[src/rtl/judge_pkg.sv]
`default_nettype none
// ============================================================================
// Module   : judge_pkg
// Brief    : Mode codes, direction codes and turn-sequencer state encoding
//            shared by the turn sequencer and the registered judge mux.
// Revision : 1.0 - initial release
// ============================================================================
package judge_pkg;

  // Mode bus codes driven to the datapath and the judge mux
  localparam logic [3:0] MODE_IDLE   = 4'b0000;
  localparam logic [3:0] MODE_MOVE   = 4'b0001;
  localparam logic [3:0] MODE_SPAWN  = 4'b0010;
  localparam logic [3:0] MODE_JUDGE1 = 4'b0011;
  localparam logic [3:0] MODE_JUDGE2 = 4'b0100;
  localparam logic [3:0] MODE_OVER   = 4'b1111;

  // Direction key codes
  localparam logic [1:0] DIR_UP    = 2'b00;
  localparam logic [1:0] DIR_DOWN  = 2'b01;
  localparam logic [1:0] DIR_LEFT  = 2'b10;
  localparam logic [1:0] DIR_RIGHT = 2'b11;

  typedef enum logic [3:0] {
    S_IDLE       = 4'd0,
    S_MOVE       = 4'd1,
    S_WAIT_MOVE  = 4'd2,
    S_J1_SET     = 4'd3,
    S_J1_CAP     = 4'd4,
    S_SPAWN      = 4'd5,
    S_WAIT_SPAWN = 4'd6,
    S_J2_SET     = 4'd7,
    S_J2_CAP     = 4'd8,
    S_OVER       = 4'd9
  } state_t;

  // Mode code is a pure function of the state
  function automatic logic [3:0] mode_of(input state_t s);
    case (s)
      S_MOVE, S_WAIT_MOVE:   mode_of = MODE_MOVE;
      S_J1_SET, S_J1_CAP:    mode_of = MODE_JUDGE1;
      S_SPAWN, S_WAIT_SPAWN: mode_of = MODE_SPAWN;
      S_J2_SET, S_J2_CAP:    mode_of = MODE_JUDGE2;
      S_OVER:                mode_of = MODE_OVER;
      default:               mode_of = MODE_IDLE;
    endcase
  endfunction

endpackage
`default_nettype wire

[src/rtl/handshake_timer.sv]
`default_nettype none
// ============================================================================
// Module   : handshake_timer
// Brief    : Clear/enable cycle counter flagging when a wait has lasted
//            TIMEOUT cycles. Shared by both handshake wait states.
// Revision : 1.0 - initial release
// ============================================================================
module handshake_timer #(
  parameter int TIMEOUT = 255
) (
  input  logic clk,
  input  logic rst,
  input  logic i_clr,
  input  logic i_en,
  output logic o_expired
);

  localparam int CW = $clog2(TIMEOUT + 1);

  logic [CW-1:0] r_count;

  // Count wait cycles; parks at TIMEOUT so it can never wrap
  always_ff @(posedge clk) begin
    if (rst || i_clr) begin
      r_count <= '0;
    end else if (i_en && (r_count != CW'(TIMEOUT))) begin
      r_count <= r_count + 1'b1;
    end
  end

  // High during the wait cycle whose closing edge brings the count to TIMEOUT
  assign o_expired = (r_count == CW'(TIMEOUT - 1));

endmodule
`default_nettype wire

[src/rtl/turn_sequencer.sv]
`default_nettype none
// ============================================================================
// Module   : turn_sequencer
// Brief    : Per-turn controller for the 2048 datapath: move, judge board
//            change, spawn, judge merge-possible, then idle or game over.
// Revision : 1.0 - initial release
// ============================================================================
module turn_sequencer
  import judge_pkg::*;
#(
  parameter int TIMEOUT = 255
) (
  input  logic        clk,
  input  logic        rst,
  input  logic        key_valid,
  input  logic [1:0]  key_dir,
  output logic        key_ready,
  input  logic        new_game,
  output logic [3:0]  mode,
  output logic [1:0]  dir,
  output logic        move_start,
  input  logic        move_done,
  input  logic [15:0] judge,
  output logic        spawn_req,
  input  logic        spawn_done,
  output logic        no_move,
  output logic        game_over,
  output logic        err,
  output logic [15:0] move_count
);

  state_t r_state;
  state_t w_state_nxt;

  logic        w_key_ready;
  logic        w_accept;
  logic        w_clear;
  logic        w_timer_en;
  logic        w_timeout;
  logic        w_no_move;
  logic        w_count_inc;
  logic        w_expired;

  logic [3:0]  r_mode;
  logic [1:0]  r_dir;
  logic        r_move_start;
  logic        r_spawn_req;
  logic        r_no_move;
  logic        r_game_over;
  logic        r_err;
  logic [15:0] r_move_count;

  // Counter is held clear outside the wait states, so it starts at 0 on entry
  handshake_timer #(
    .TIMEOUT (TIMEOUT)
  ) u_timer (
    .clk       (clk),
    .rst       (rst),
    .i_clr     (~w_timer_en),
    .i_en      (w_timer_en),
    .o_expired (w_expired)
  );

  // State register
  always_ff @(posedge clk) begin
    if (rst) begin
      r_state <= S_IDLE;
    end else begin
      r_state <= w_state_nxt;
    end
  end

  // Next-state and per-state control decode
  always_comb begin
    w_state_nxt = r_state;
    w_key_ready = 1'b0;
    w_accept    = 1'b0;
    w_clear     = 1'b0;
    w_timer_en  = 1'b0;
    w_timeout   = 1'b0;
    w_no_move   = 1'b0;
    w_count_inc = 1'b0;
    case (r_state)
      S_IDLE: begin
        // new_game has priority; a coincident key is dropped, not accepted
        w_key_ready = ~new_game;
        if (new_game) begin
          w_clear = 1'b1;
        end else if (key_valid) begin
          w_accept    = 1'b1;
          w_state_nxt = S_MOVE;
        end
      end
      S_MOVE:   w_state_nxt = S_WAIT_MOVE;
      S_WAIT_MOVE: begin
        w_timer_en = 1'b1;
        // A done on the expiry cycle still wins
        if (move_done) begin
          w_state_nxt = S_J1_SET;
        end else if (w_expired) begin
          w_timeout   = 1'b1;
          w_state_nxt = S_IDLE;
        end
      end
      S_J1_SET: w_state_nxt = S_J1_CAP;
      S_J1_CAP: begin
        if (|judge) begin
          w_state_nxt = S_SPAWN;
        end else begin
          w_no_move   = 1'b1;
          w_state_nxt = S_IDLE;
        end
      end
      S_SPAWN:  w_state_nxt = S_WAIT_SPAWN;
      S_WAIT_SPAWN: begin
        w_timer_en = 1'b1;
        if (spawn_done) begin
          w_state_nxt = S_J2_SET;
        end else if (w_expired) begin
          w_timeout   = 1'b1;
          w_state_nxt = S_IDLE;
        end
      end
      S_J2_SET: w_state_nxt = S_J2_CAP;
      S_J2_CAP: begin
        w_count_inc = 1'b1;
        w_state_nxt = (judge == 16'h0000) ? S_OVER : S_IDLE;
      end
      S_OVER: begin
        if (new_game) begin
          w_clear     = 1'b1;
          w_state_nxt = S_IDLE;
        end
      end
      default:  w_state_nxt = S_IDLE;
    endcase
  end

  // Registered outputs, timed to the state being entered
  always_ff @(posedge clk) begin
    if (rst) begin
      r_mode       <= MODE_IDLE;
      r_dir        <= DIR_UP;
      r_move_start <= 1'b0;
      r_spawn_req  <= 1'b0;
      r_no_move    <= 1'b0;
      r_game_over  <= 1'b0;
      r_err        <= 1'b0;
      r_move_count <= 16'h0000;
    end else begin
      r_mode       <= mode_of(w_state_nxt);
      r_move_start <= (w_state_nxt == S_MOVE);
      r_spawn_req  <= (w_state_nxt == S_SPAWN);
      r_no_move    <= w_no_move;
      r_game_over  <= (w_state_nxt == S_OVER);
      if (w_accept) begin
        r_dir <= key_dir;
      end
      if (w_clear) begin
        r_err <= 1'b0;
      end else if (w_timeout) begin
        r_err <= 1'b1;
      end
      if (w_clear) begin
        r_move_count <= 16'h0000;
      end else if (w_count_inc && (r_move_count != 16'hFFFF)) begin
        r_move_count <= r_move_count + 16'h0001;
      end
    end
  end

  assign key_ready  = w_key_ready;
  assign mode       = r_mode;
  assign dir        = r_dir;
  assign move_start = r_move_start;
  assign spawn_req  = r_spawn_req;
  assign no_move    = r_no_move;
  assign game_over  = r_game_over;
  assign err        = r_err;
  assign move_count = r_move_count;

endmodule
`default_nettype wire
[config.mk]
export PLATFORM = ihp-sg13g2
export DESIGN_NAME = turn_sequencer
export DESIGN_NICKNAME = d
export VERILOG_FILES = /design/src/rtl/judge_pkg.sv /design/src/rtl/handshake_timer.sv /design/src/rtl/turn_sequencer.sv
export SDC_FILE = /design/constraint.sdc
export NUM_CORES = 1
export LEC_CHECK = 0
export BUFFER_PORTS_ARGS = -buffer_cell sg13g2_buf_4
export CAP_MARGIN = 25
export CORE_AREA = 20 20 110 113
export CTS_BUF_LIST = sg13g2_buf_2 sg13g2_buf_4 sg13g2_buf_8
export DETAILED_ROUTE_END_ITERATION = 8
export DIE_AREA = 0 0 130 133
export GPL_TIMING_DRIVEN = 0
export PLACE_DENSITY = 0.66
export SYNTH_ARGS = -nofsm -noshare
export SYNTH_HDL_FRONTEND = slang
export SYNTH_SLANG_ARGS = --single-unit
[constraint.sdc]
create_clock -name clk -period 1.5 [get_ports clk]
set_clock_uncertainty 0.05 [all_clocks]
set_input_delay 0.15 -clock clk [delete_from_list [all_inputs] [get_ports clk]]
set_output_delay 0.15 -clock clk [all_outputs]
set_load 0.05 [all_outputs]
-- After elaboration in Yosys (flattened, before gate mapping)
Memory sizes are Yosys's and may differ from the RTL's. A register that Yosys moved wholly into a read port is not among the register bits.
Cells that the tools add are included.
- bits in read-only memories: 64
- memories: 1
- register bits after elaboration: 35
- bits in writable memories: 0
- bits in latches: 0
- logic and storage cells: 62
- memories (name ; depth ; width ; read ports ; clocked after memory_dff ; write ports ; line ; text):
    (name not given) ; 16 ; 4 ; 1 ; 1 ; 0 ; judge_pkg.sv:39 ; case (s)
- bitwise logic cells: 3
- $add $sub $neg: 2
- magnitude comparators: 0
- multiply operators: 0
- muxes and demuxes: 22
- equality and inequality tests: 15
- reductions and logical operators: 10
- shift-type cells: 0
- div/mod/pow operators: 0
- operator list (operator ; count):
    4-bit case mux with 10 select lines ; 1
    4-bit 2-to-1 mux ; 7
    4-bit by 3-bit equality test with 1-bit output (second input constant) ; 5
    16-bit by 1-bit adder with 16-bit output (second input constant) ; 1
    16-bit zero test ; 1
    16-bit inequality test (second input constant) ; 1
    16-bit OR reduction ; 1
    4-bit equality test (second input constant) ; 3
    1-bit 2-to-1 mux ; 12
    8-bit by 1-bit adder with 8-bit output (second input constant) ; 1
    4-bit by 1-bit equality test with 1-bit output (second input constant) ; 2
    4-bit by 2-bit equality test with 1-bit output (second input constant) ; 2
    8-bit equality test (second input constant) ; 1
    8-bit inequality test (second input constant) ; 1
    2-bit OR reduction ; 4
    4-bit zero test ; 1
    3-bit 2-to-1 mux ; 1
    1-bit inverter ; 3
    1-bit logical AND ; 2
    1-bit case mux with 2 select lines ; 1
    1-bit logical OR ; 1

-- Longest topological paths before layout
Gate-level depths: netlist of the first run.
- word-level depth: 5
- gate-level depth with buffers: 8

-- Cells and area by module
Synthesis of the first run repeated with hierarchy kept, for this count alone.
- cell total of the unflattened synthesis: 221
- area total of the unflattened synthesis: 3737.6 µm²
- by module, submodules not included (module ; times used ; cells each ; sequential area each (µm²) ; area an instance (µm²)):
    turn_sequencer ; 1 ; 176 ; 1518.7 ; 2982.8
    handshake_timer ; 1 ; 45 ; 391.9 ; 754.8

-- Least setup slack after synthesis of the first run
OpenSTA, ideal clock, no wires.
- path type: register to register
- start point: reg r_state[3]
- end point: reg r_mode[0], in the netlist mode[0]
- path buffers: 0
- path slack: -0.277 ns
- arrival time: 1.588 ns
- cell stages (with the launch flop): 7
- cell sequence: dfrbpq_1 -> or2_1 -> nor4_1 -> nand2_1 -> nand2b_1 -> nor2_1 -> a221oi_1
- cells in the longest elaborated chain, start to end: 3
- ends and longest elaborated chain (what ; line ; text):
    start: declaration ; turn_sequencer.sv:32 ; state_t r_state;
    start signal: assignment ; turn_sequencer.sv:69 ; r_state <= w_state_nxt;
    4-bit 2-to-1 mux (on tied branches) ; turn_sequencer.sv:100, turn_sequencer.sv:119, turn_sequencer.sv:89 ;
    4-bit 2-to-1 mux (on tied branches) ; turn_sequencer.sv:117, turn_sequencer.sv:87, turn_sequencer.sv:98 ;
    4-bit case mux with 10 select lines * ; turn_sequencer.sv:83 ; case (r_state)
    end: declaration ; turn_sequencer.sv:44 ; logic [3:0] r_mode;
Mark *: on every way between the ends. The rest lies on a longest branch, timed or not.
A chain may end at the register's enable or synchronous reset.

-- Worst setup path in the final report of the first run
- start point: reg r_state[0]
- end point: reg r_move_count[14], in the netlist move_count[14]
- cells in the longest elaborated chain, start to end: 4
- ends and longest elaborated chain (what ; line ; text):
    4-bit equality test / 4-bit zero test (equally long branches) ; turn_sequencer.sv:83 ;
    2-bit OR reduction (no line) ; -- ;
    1-bit 2-to-1 mux ; -- ;
    2-bit OR reduction (no line) ; -- ;
    end signal: assignment ; turn_sequencer.sv:167 ; r_move_count <= r_move_count + 16'h0001;
    end: declaration ; turn_sequencer.sv:51 ; logic [15:0] r_move_count;
Several ways; a longest one is shown, not always the timed one.

==> results of run 1 <==
==> cell type report <==
cell class	count	area [sq um]	area share [%]
inverters	7	38.1	0.794
repair buffers	62	829	17.3
plain buffers	7	103	2.16
clock inverters	1	5.44	0.113
tie cells	39	283	5.90
multi-input cells	152	1500	31.2
flip-flops and latches	39	1910	39.8
clock buffers	9	131	2.72
==> per-stage QoR <==
| step | power, mW | instance area (sq um) | hold slack (ns) |
|---|---|---|---|
| 3_5_place_dp | 1.61 | 4610 | 0.247 |
| 6_report | 2.04 | 4800 | 0.0323 |
| 5_1_grt | 2.12 | 4800 | 0.0131 |
| 4_1_cts | 2.06 | 4760 | 0.0219 |
| 2_1_floorplan | 1.54 | 3830 | 0.159 |
| 3_3_place_gp | 1.60 | 4570 | 0.240 |
==> cell families after synthesis <==
kind of cell	Yosys count
DFF	39
buffers and inverters	14
and+or+nand+nor	112
xor gates and xnor gates	14
AOI/OAI and AO/OA	26
other	1
==> final timing paths <==
check | start | end | slack, ns | cells after the start
setup reg to reg | r_state[0] | move_count[14] | 0.11 | 9
hold / removal | rst | no_move | 0.03 | 2
setup / recovery | r_state[0] | move_count[14] | 0.11 | 9
hold reg to reg | err | err | 0.26 | 2
==> worst max-delay path: stages (launching register included) <==
cell	delay, ns
dfrbpq_1	0.19
buf_8	0.08
buf_1	0.14
nor2_2	0.08
nand3b_1	0.13
buf_1	0.12
nor4_2	0.18
and2_2	0.17
a21oi_1	0.07
nor2b_1	0.08
==> cell usage after synthesis, drive strengths merged, types with 3 or more instances <==
library cell	instances	share of area, %
a21oi	13	3.5
and2	5	1.3
and4	4	1.6
buf	7	2.9
dfrbpq	39	54
inv	7	1.1
nand2	16	3.3
nand2b	3	0.77
nand3	13	3.3
nand4	9	2.8
nor2	30	6.3
nor2b	9	2.3
nor3	10	2.8
nor4	8	2.8
o21ai	7	1.8
or2	3	0.77
xnor2	4	1.6
xor2	10	4.1
==> power by group through the flow <==
stage | Sequential, mW | Combinational (mW) | Clock (mW)
2_1_floorplan | 1.46 | 0.0762 | 0
3_3_place_gp | 1.45 | 0.156 | 0
3_5_place_dp | 1.45 | 0.161 | 0
4_1_cts | 1.43 | 0.162 | 0.468
5_1_grt | 1.43 | 0.177 | 0.511
6_report | 1.43 | 0.162 | 0.446
==> routing by layer <==
| layer | global-route usage [%] | vias up | routed length [microns] |
|---|---|---|---|
| Metal3 | 7.96 | 10 | 2670 |
| Metal2 | 14.5 | 684 | 3760 |
| Metal5 | 0 | - | 0 |
| Metal4 | 0 | 0 | 49 |
| Metal1 | - | 927 | - |
==> state kept, by name, summed over array words and instances, names as in the netlist <==
| signal | cells |
|---|---|
| u_timer.r_count | 8 |
| err | 1 |
| move_count | 16 |
| no_move | 1 |
| r_state | 4 |
| mode | 4 |
| game_over | 1 |
| spawn_req | 1 |
| move_start | 1 |
| dir | 2 |
==> what timing repair did <==
action,in CTS,in global routing
pin swaps,0,2
gates resized for setup,0,4
cloned,0,0
setup endpoints to repair,2,8
setup buffers,1,4
endpoints found under the hold margin,0,0
==> run summary, run 1 <==
The number of max-fanout violations in the final report is 0. The routed layout has 1621 vias. The via density per instance is 5.13.

The combinational power share came out at 8.0%. The clock network burns 21.9% of the power. The main combinational cell family by area after synthesis is simple AND/OR/NAND/NOR gates.

The wire-length estimate of the detail-placed layout is 5050 microns. The net switching power of the design came out at ~0.31 mW. The headroom to the max-slew limit is between 90% and 100%. The internal power of the cells came out at about 1.7 mW. The layout overhead on the synthesized area came out at 35.5%. In this run the tool buffered the top-level ports with 51 buffer cells.

The worst setup slack after placement came out at -0.0156 ns. The core footprint came out at 7800 sq um. The post-synthesis cell area is roughly 3500 sq um. The number of failing setup endpoints in the final timing report is 0. The H-tree was split into 3 levels.

The run finished with clean final reports. The commonest non-fill, non-tap cell in the layout is buf_4. The number of top-level pins came out at between 50 and 60. The number of detailed-routing iterations run before antenna repair is 4. Summed over all failing endpoints, the final setup total negative slack is 0 ns.

The repair_antennas step left the layout with diodes totalling 0. The type of the worst min-delay path is in -> reg. The initial antenna violation count is 0.

Net switching is 15.4% of the power. The CTS tree is done. The root buffer cell is buf_4. Counting along the longest clock path gives a buffer depth of 2. The net count of the finished layout came out at 341. The total length of routed wires came out at about 6500 microns.

The top achievable clock speed is 717 MHz. Across the run, the number of max-cap violations was 0. The clock latency on the worst-skew pair came out at 0.23 ns.

The die span in y came out at 133 microns. The most used flip-flop cell after synthesis is dfrbpq_1. The count of placed standard cells including taps came out at 301. The sequential fraction of design power came out at a little over two thirds.

After Yosys synthesis, XOR and XNOR cells account for 5.74% of the synthesized area. The post-synthesis compound-gate area fraction is 7.43%. Of the post-synthesis cell area, the part taken by muxes is 0%. The number of synthesized register bits came out at 39. The total of fill cells in the finished design is 448. The count of final max-slew check failures came out at 0. Clock-pin slew was measured on the worst setup and hold paths at 0.04 ns. The share of the Yosys chip area taken by registers is a little over half. The number of instances in the synthesized netlist came out at 206.

The simple-gate share of the synthesized area is 28.7%. The share of the clock period used by the worst path after layout came out at 93.0%. The via count of the first global-routing pass came out at around 1600. The first-iteration detailed-routing DRC count is 39.

The slew at the pin closest to its max-slew limit is 0.240 ns. The starting density of the core came out at 45.4%. Data on the critical path is required at its endpoint by 1.56 ns.

Synthesis instantiated 31 different standard cells from the library. The final weighted congestion of routability-driven global placement is 0.517. The post-detailed-route wirelength per cell came out at ~21 microns. After detailed routing, the number of remaining DRC violations is 0. In this run the core area contains 23 standard-cell rows. Excluding fillers, the count of instances in the completed layout stands at 316. The power density over the cells is about 420 nW/um^2. The post-layout worst setup margin came out at approximately 0.11 ns.

At the end of the flow the core is filled with cells to 61.5%. In the layout the commonest cells are buf_4, dfrbpq_1, tiehi, nor2_1, nand2_1. The maximum fanout along the worst path came out at 8.

The horizontal die dimension is 130 microns. VDD sags by at most 4.20 mV. The type of element launching the critical path is a register. The setup path with the least slack is of type reg -> reg.

The sum of overflow across all layers after global routing came out at 0. Entering global routing, the biggest net connects 9 pins. The synthesis warning total is 1.

The number of tap instances is 0. The final hold violation count is 0. The worst endpoint data arrival time is 1.46 ns.

STA classifies the critical path endpoint as a register. In this run, CTS created clock tree buffers numbering 9. The leakage component of the power came out at ~210 nW. The full die area came out at 17300 sq um.

The TritonCTS sink count came out at 39. Setup repair after global routing left no endpoint under its margin. The final critical-path required period is 1.39 ns. The global-route usage over all layers came out at 5.39%. The count of hold-fix buffers inserted at cts is 0. In this run the remaining antenna-violating nets after routing total 0. The share of layout cells above drive strength 1 is 23.4%.

The global-route wire length before repair came out at 10100 microns. The synthesized area per cell is 17.2 sq um.
Note: power is estimated with default switching activity, not from simulation.
==> run 2, diff against run 1 <==
Settings changed: CORE_AREA 20 20 110 113 to 20 20 96 129, DIE_AREA 0 0 130 133 to 0 0 116 149.
==> run 2 against run 1 <==
Net effect:
- sequential share of layout area increased by 0.21 points
- design area is 0.53% lower
- die area hardly changed
- worst setup slack got worse by 0.037 ns
- register-to-register slack got worse by 0.04 ns
- combinational power hardly changed
- clock power rose by 1%
- routed wire length fell by 0.56%
- sequential cell count is the same
- largest power group unchanged
==> run summary, run 2 (same netlist as run 1, synthesis figures left out) <==
The flow ran to the end, and the final reports show no timing, DRC or antenna violations. The maximum number of pins on one net before global-route repair came out at 9 (unchanged). The count of antenna diodes in the layout is 0 (unchanged).

The flip-flop count of the largest register, all copies and words added was 16 (unchanged). The via count of the first global-routing pass is 1616 (+0.37%). The CTS tree is done. The starting density of the core is 44.1% (-1.3 points).

The fraction of power spent switching nets is 15.7% (+0.23 points). The Metal3 layer wire length in the routed design is 2350 microns (-12%). The type of element launching the critical path is a register. The final critical-path required period is 1.43 ns (+0.0365 ns). The worst setup slack after placement is -0.0235 ns (-0.00792 ns). The number of top-level pins is 52 (unchanged). The number of CTS-inserted buffers is 9 (unchanged). The buffer and inverter count on the worst path is 2 (-1).

The post-route core utilization came out at 59.4% (-2.0 points). The type of element capturing the critical path is a register. The top achievable clock speed came out at 699 MHz (-2.6%). The combinational power share is 7.9% (about the same). The clock latency on the worst-skew pair is 0.23 ns (about the same).

The cell class contributing the biggest share of worst-path delay is compound AO/OA/AOI/OAI gates. The count of final max-slew check failures came out at 0 (unchanged). The core footprint came out at 8030 sq um (+2.9%). The critical path in this run is classified as reg -> reg. The number of tap instances came out at 0 (unchanged). The headroom to the max-slew limit is 90.7% (+0.24 points). The floorplan row count came out at 28 (+22%). The path class of the tightest hold or removal check is in -> reg. The count of placed standard cells including taps came out at 301 (unchanged). The number of detailed-routing iterations run before antenna repair is 4 (unchanged). The count of antenna-violating nets left after detailed routing came out at 0 (unchanged).

The worst hold margin came out at 0.0376 ns (+0.00525 ns). The count of buffers from port buffering was 51 (unchanged). The slew at the pin closest to its max-slew limit came to 0.234 ns (-0.00612 ns). The total Metal4 wirelength after detailed routing came to 33 microns (-33%). The sum of overflow across all layers after global routing is 0 (unchanged).

The net switching power of the design came out at 0.320 mW (+1.7%). The deepest clock path buffer count is 2 (unchanged). The worst endpoint data arrival time is 1.46 ns (about the same). The root buffer cell is buf_4. The H-tree depth came to 3 (unchanged). The leakage component of the power came to 229 nW (+9.4%). The overall power was 2.04 mW (+0.22%). The horizontal die dimension came to 116 microns (-11%). The maximum fanout along the worst path came out at 8 (unchanged). The global-route usage over all layers came out at 5.58% (+0.19 points). The initial antenna violation count is 0 (unchanged). The required time of the critical path is 1.52 ns (-0.04 ns).

The total vias in the final route is 1615 (-0.37%). The internal power of the cells came out at 1.72 mW (about the same). The register-to-register setup slack came out at 0.07 ns (-0.04 ns).

The clock transition at the registers of the reported paths came out at 0.04 ns (about the same). The sequential fraction of design power is 70.0% (-0.2 points). The post-detailed-route wirelength per cell was 20.5 microns (about the same).

The slowest library cell on the worst path is nor4_1. The worst hold path begins at rst. The endpoint of the worst register-to-register path is mode[0]. The die span in y is 149 microns (+12%). Setup repair after global routing could not meet its margin everywhere.

The final hold violation count came out at 0 (unchanged). In the layout the commonest cells are buf_4, dfrbpq_1, tiehi, nor2_1, nand2_1. The number of non-filler instances in the completed layout came out at 314 (-0.63%). The first-iteration detailed-routing DRC count came out at 73 (+87%). The worst voltage drop across the vdd grid was 5.92 mV (+41%).

The TritonCTS sink count is 39 (unchanged). The share of layout cells above drive strength 1 came out at 22.9% (-0.49 points). The count of hold-fix buffers inserted at cts came out at 0 (unchanged).

The number of design rule violations left after detail routing is 0 (unchanged). The number of max-fanout violations in the final report came out at 0 (unchanged). The global-route wire length before repair is 10300 microns (+1.8%). The post-layout worst setup margin was 0.0688 ns (-0.0365 ns).

The final weighted congestion of routability-driven global placement came out at 0.511 (-1.1%). The power density over the cells was 428 nW/um^2 (+0.75%). The full die area came to 17300 sq um (about the same). Compared with the post-synthesis result, the final layout area differs by 34.7%. The net count of the finished layout is 339 (-0.59%). The number of failing setup endpoints in the final timing report was 0 (unchanged).

The length of routed wiring on Metal2 came out at 4070 microns (+8.1%). The hold-critical path depth is 2 (unchanged). The critical path's largest stage delay was 0.26 ns (+0.07 ns).

The reg-to-reg critical path startpoint is r_state[1]. The cell depth of the worst flop-to-flop path came out at 7 (-2). The share of the clock period used by the worst path after layout came out at 95.4% (+2.4 points). The via density per instance came to 5.14 (+0.26%). The post-detailed-placement half-perimeter wirelength is 5100 microns (+1.1%). The max-capacitance violation count is 0 (unchanged).

Leaving out fill and tap cells, the most frequent cell in the layout is buf_4. Traced cell by cell, the critical path runs through buf_8 > buf_1 > nor4_1 > a22oi_1 > o21ai_1 > nor2_1 > a221oi_1. The endpoint of the worst hold path is spawn_req. The share of total power in the clock network came to 22.1% (+0.2 points). The total length of routed wires came to 6450 microns (-0.56%).
[run 2: layout make-up]
| type | instances | area, sq um |
|---|---|---|
| inverter | 7 | 38.1 |
| timing repair buffer | 60 | 807 |
| buffer | 7 | 103 |
| clock buffer | 9 | 131 |
| sequential | 39 | 1910 |
| fill | 434 | 3260 |
| clock inverter | 1 | 5.44 |
| multi-input combinational | 152 | 1490 |
| tie | 39 | 283 |
[run 2: stage by stage]
stage               TNS (ns)  cell area (sq um)
global placement           0               4570
detailed placement   -0.0235               4610
CTS                        0               4760
finish                     0               4770
global route         -0.0489               4770
floorplan                  0               3830
[run 2: repair_timing]
item | CTS | global route
setup buffers | 1 | 2
setup endpoints to repair | 3 | 4
pin swaps | 0 | 1
resized for setup | 0 | 1
[run 2: how the worst max path moves through the flow]
stage / from / endpoint / slack, ns / cells past startpoint
floorplan: move_count[1] / move_count[14] / 0.06 / 7
global placement: judge[10] / mode[0] / 0.11 / 7
detailed placement: r_state[1] / move_count[3] / -0.02 / 9
CTS: r_state[1] / mode[0] / 0.004 / 8
global route: r_state[2] / mode[0] / -0.05 / 8
finish: r_state[1] / mode[0] / 0.07 / 7
[run 2: power groups by stage]
stage	sequential, mW	clock, mW	combinational [mW]
3_3_place_gp	1.45	0	0.157
5_1_grt	1.43	0.500	0.175
4_1_cts	1.43	0.471	0.161
6_report	1.43	0.452	0.161
3_5_place_dp	1.45	0	0.160
2_1_floorplan	1.46	0	0.0762
[run 2: layer usage]
layer	vias up	part of all wire (%)	GRT usage, %
Metal5	-	0	0
Metal4	0	0.51	0
Metal1	926	-	-
Metal2	679	63	16.7
Metal3	10	36	7.05
==> run 3, diff against run 2 <==
Settings changed: ABC_AREA from default to 1, CORE_AREA 20 20 96 129 to 20 20 98 131, DIE_AREA 0 0 116 149 to 0 0 118 151, PLACE_DENSITY 0.66 to 0.65, SKIP_LAST_GASP from default to 1.
==> run 3 against run 2 <==
Net effect:
- the run now ends with negative setup slack unresolved
- register-to-register slack lost 0.24 ns
- die area rose by 3.1%
- synthesized cell count rose by 19%
- power up 4.3%
- combinational power decreased by 5%
- hold slack improved by 0.039 ns
- design area rose by 12%
- sequential cell count did not move
- worst setup slack worse by 0.24 ns
- maximum frequency shrank 14%
- critical path depth up 5
- critical endpoint is now move_count[13]
- largest cell class unchanged
==> run summary, run 3 <==
The post-synthesis cell area came to 3650 sq um (+3.1%). Counting instances in the post-synthesis netlist gives the leading cell types as dfrbpq_1, nand2_1, nor2_1, inv_1, a21oi_1. The count of final max-slew check failures came out at 0 (unchanged). The cell class contributing the biggest share of worst-path delay is simple AND/OR/NAND/NOR gates. The type of element capturing the critical path is a register. The Metal3 layer wire length in the routed design was 2970 microns (+27%). The via count of the first global-routing pass came out at 1923 (+19%).

The horizontal die dimension came out at 118 microns (+1.7%). The critical path is of the reg -> reg type. The die span in y came out at 151 microns (+1.3%). From synthesis to final layout, the design area changed by 46.7%. The worst setup slack after placement was -0.368 ns (-0.344 ns). The register-to-register setup slack came to -0.17 ns (-0.24 ns).

The number of instances in the synthesized netlist came out at 246 (+19%). Setup repair after global routing could not meet its margin everywhere. The reg-to-reg critical path startpoint is move_count[0]. The leakage component of the power was 209 nW (-8.8%). The summed area of non-filler cells in the final layout came out at 5360 sq um (+12%).

The area share of the largest cell type after synthesis came out at 52.3% (-1.6 points). The hold-critical path depth was 4 (+2). The via density per instance is 4.98 (-3.1%). The global-route wire length before repair is 12300 microns (+19%).

The number of synthesized register bits came out at 39 (unchanged). The type of element launching the critical path is a register. The aggregate negative setup slack came out at -2.12 ns (-2.12 ns). The count of antenna-violating nets left after detailed routing is 0 (unchanged). The Metal3 track demand over resource in global routing was 8.30% (+1.3 points). The H-tree depth was 3 (unchanged). The largest individual stage delay along the critical path comes from the cell dfrbpq_2. The origin of the worst min-delay path is rst.

The synthesis warning total is 1 (unchanged). The worst hold margin is 0.0770 ns (+0.0394 ns). The full die area came out at 17800 sq um (+3.1%).

Leaving out fill and tap cells, the most frequent cells in the layout are buf_4, buf_1, tiehi, dfrbpq_1. The flip-flop count of the largest register, all copies and words added came out at 16 (unchanged). The post-route core utilization came out at 65.1% (+5.7 points). The Metal2 capacity usage during global routing is 18.7% (+2.0 points). The first-iteration detailed-routing DRC count came out at 99 (+36%). The endpoint of the worst hold path is u_timer.r_count[6].

The checks that failed: negative setup slack. The library cell used most frequently in the layout, excluding fill and tap cells, is buf_4. The maximum number of pins on one net before global-route repair is 9 (unchanged). The global-route usage over all layers is 6.37% (+0.79 points). The maximum fanout along the worst path is 7 (-1). The max-capacitance violation count is 0 (unchanged). The cell depth of the worst flop-to-flop path came out at 12 (+5).

The critical path's largest stage delay is 0.20 ns (-0.06 ns). The total of fill cells in the finished design is 442 (+1.8%). The post-detailed-placement half-perimeter wirelength came out at 5660 microns (+11%). The synthesized design spends more area on one cell type than any other, namely dfrbpq_1. The clock latency on the worst-skew pair is 0.23 ns (about the same). The number of tap instances came out at 0 (unchanged).

The clock transition at the registers of the reported paths is 0.05 ns (about the same). The core footprint is 8230 sq um (+2.5%). The peak-usage layer in the global routing report is Metal2.

The sum of overflow across all layers after global routing is 0 (unchanged). The signal on the critical path passes through nand2_2 > nor3_2 > nand4_1 > nor3_2 > nand3_1 > nor3_2 > nand3_1 > buf_4 > buf_16 > nand2_2 > nor2b_1 > nor3_2. The most numerous cell type found on the critical path is nor3_2.

The required time of the critical path came out at 1.55 ns (+0.03 ns). The share of layout cells above drive strength 1 came out at 26.3% (+3.4 points). The number of top-level pins is 52 (unchanged). The post-layout worst setup margin is -0.166 ns (-0.235 ns). The number of detailed-routing iterations run before antenna repair came out at 4 (unchanged). The share of the clock period used by the worst path after layout is 111% (+16 points). The number of CTS-inserted buffers is 9 (unchanged). The slew at the pin closest to its max-slew limit came to 0.219 ns (-0.0148 ns). The area of the multi-input gates came out at 1610 sq um (+7.9%). The worst voltage drop across the vdd grid is 5.56 mV (-6.2%). The run finished, with violations left. The count of buffers from port buffering came out at 51 (unchanged). The register area came out at 1920 sq um (+0.38%). The worst register-to-register path ends at move_count[13]. The count of antenna diodes in the layout was 0 (unchanged). The number of distinct standard cells referenced by the synthesized netlist is 27 (-13%). The power density over the cells came out at 397 nW/um^2 (-7.1%). The number of design rule violations left after detail routing is 0 (unchanged). The buffer and inverter count on the worst path is 2 (unchanged). The TritonCTS sink count came out at 39 (unchanged). The worst endpoint data arrival time is 1.72 ns (+0.26 ns). The overall power is 2.13 mW (+4.3%). The net count of the finished layout is 414 (+22%).

The floorplan row count is 28 (unchanged). The deepest clock path buffer count is 2 (unchanged). The final hold violation count was 0 (unchanged).

The portion of the post-synthesis area used by sequential elements is 52.3% (-1.6 points). The total vias in the final route is 1968 (+22%). The post-detailed-route wirelength per cell is 19.8 microns (-3.5%). The count of placed standard cells including taps was 339 (+13%). The final weighted congestion of routability-driven global placement is 0.547 (+6.9%).

By instance count, the leading cell after synthesis is dfrbpq_1. The headroom to the max-slew limit is 91.3% (+0.59 points). The number of non-filler instances in the completed layout came out at 395 (+26%). TritonCTS built the clock tree. The type of the worst min-delay path is in -> reg. The synthesized area per cell is 14.8 sq um (-14%). The starting density of the core came out at 44.4% (+0.26 points). The length of routed wiring on Metal2 came out at 4700 microns (+15%). The number of failing setup endpoints in the final timing report was 16 (+16).

The top achievable clock speed is 600 MHz (-14%). The cell area after placement came out at 4700 sq um (+2.0%). The count of hold-fix buffers inserted at cts is 0 (unchanged). The number of max-fanout violations in the final report is 0 (unchanged).

The initial antenna violation count is 0 (unchanged). The total Metal4 wirelength after detailed routing came to 157 microns (+380%). Sorting the synthesized cells by area gives the leading types as dfrbpq_1, nand2_1, nor2_1. The Metal4 usage is 0% (unchanged). The tree is rooted in a buf_4. In the synthesized netlist the dominant register cell turns out to be dfrbpq_1. The final critical-path required period came to 1.67 ns (+0.235 ns). The total length of routed wires was 7830 microns (+21%).
run 3: changes by cell type after synthesis, moves of 4 or more:
cell	change
nand2_1	+22
a21oi_1	+14
xor2_1	-10
and4_1	-4
inv_1	+23
nor2_1	+7
nand4_1	-7
run 3: worst max path at each step:
stage             startpoint             end  cells after the start
5_1_grt        move_count[0]  move_count[10]                     12
4_1_cts        move_count[0]  move_count[13]                     12
2_1_floorplan  move_count[0]   move_count[9]                     12
6_report       move_count[0]  move_count[13]                     12
3_5_place_dp   move_count[0]   move_count[9]                     13
3_3_place_gp   move_count[0]   move_count[8]                     12
run 3: repair_timing:
item / 4_1_cts / 5_1_grt
endpoints found under the setup margin: 16 / 17
setup buffers: 45 / 6
pin swaps: 17 / 17
resized for setup: 14 / 16
run 3: cell type report:
type	count	area share [%]
inverters	30	3.11
repair buffers	95	21.2
clock inverters	1	0.102
tie cells	39	5.28
plain buffers	4	0.982
clock buffers	15	3.45
multi-input cells	172	30.1
flip-flops and latches	39	35.8
run 3: logic make-up after synthesis:
kind of cell,after synthesis,share of synthesized area [%]
buf+inv,34,5.91
compound gates,39,9.98
flops,39,52.3
xor+xnor,5,1.99
simple gates,128,29.6
other cells,1,0.199
run 3: metal layers:
metal,vias up,share of wire [%]
Metal1,1089,-
Metal2,854,60
Metal3,25,38
Metal4,0,2.0
Metal5,-,0
run 3: where the power goes:
part / switching [mW] / total (mW) / internal [mW]
clock: 0.247 / 0.545 / 0.298
sequential: 0.00596 / 1.43 / 1.43
combinational: 0.0900 / 0.153 / 0.0629
run 3: worst min-delay path: cells and delay by family:
family	cells	cell delay [ns]
AOI/OAI and AO/OA	2	0.07
and+or+nand+nor	1	0.04
buffers and inverters	1	0.07
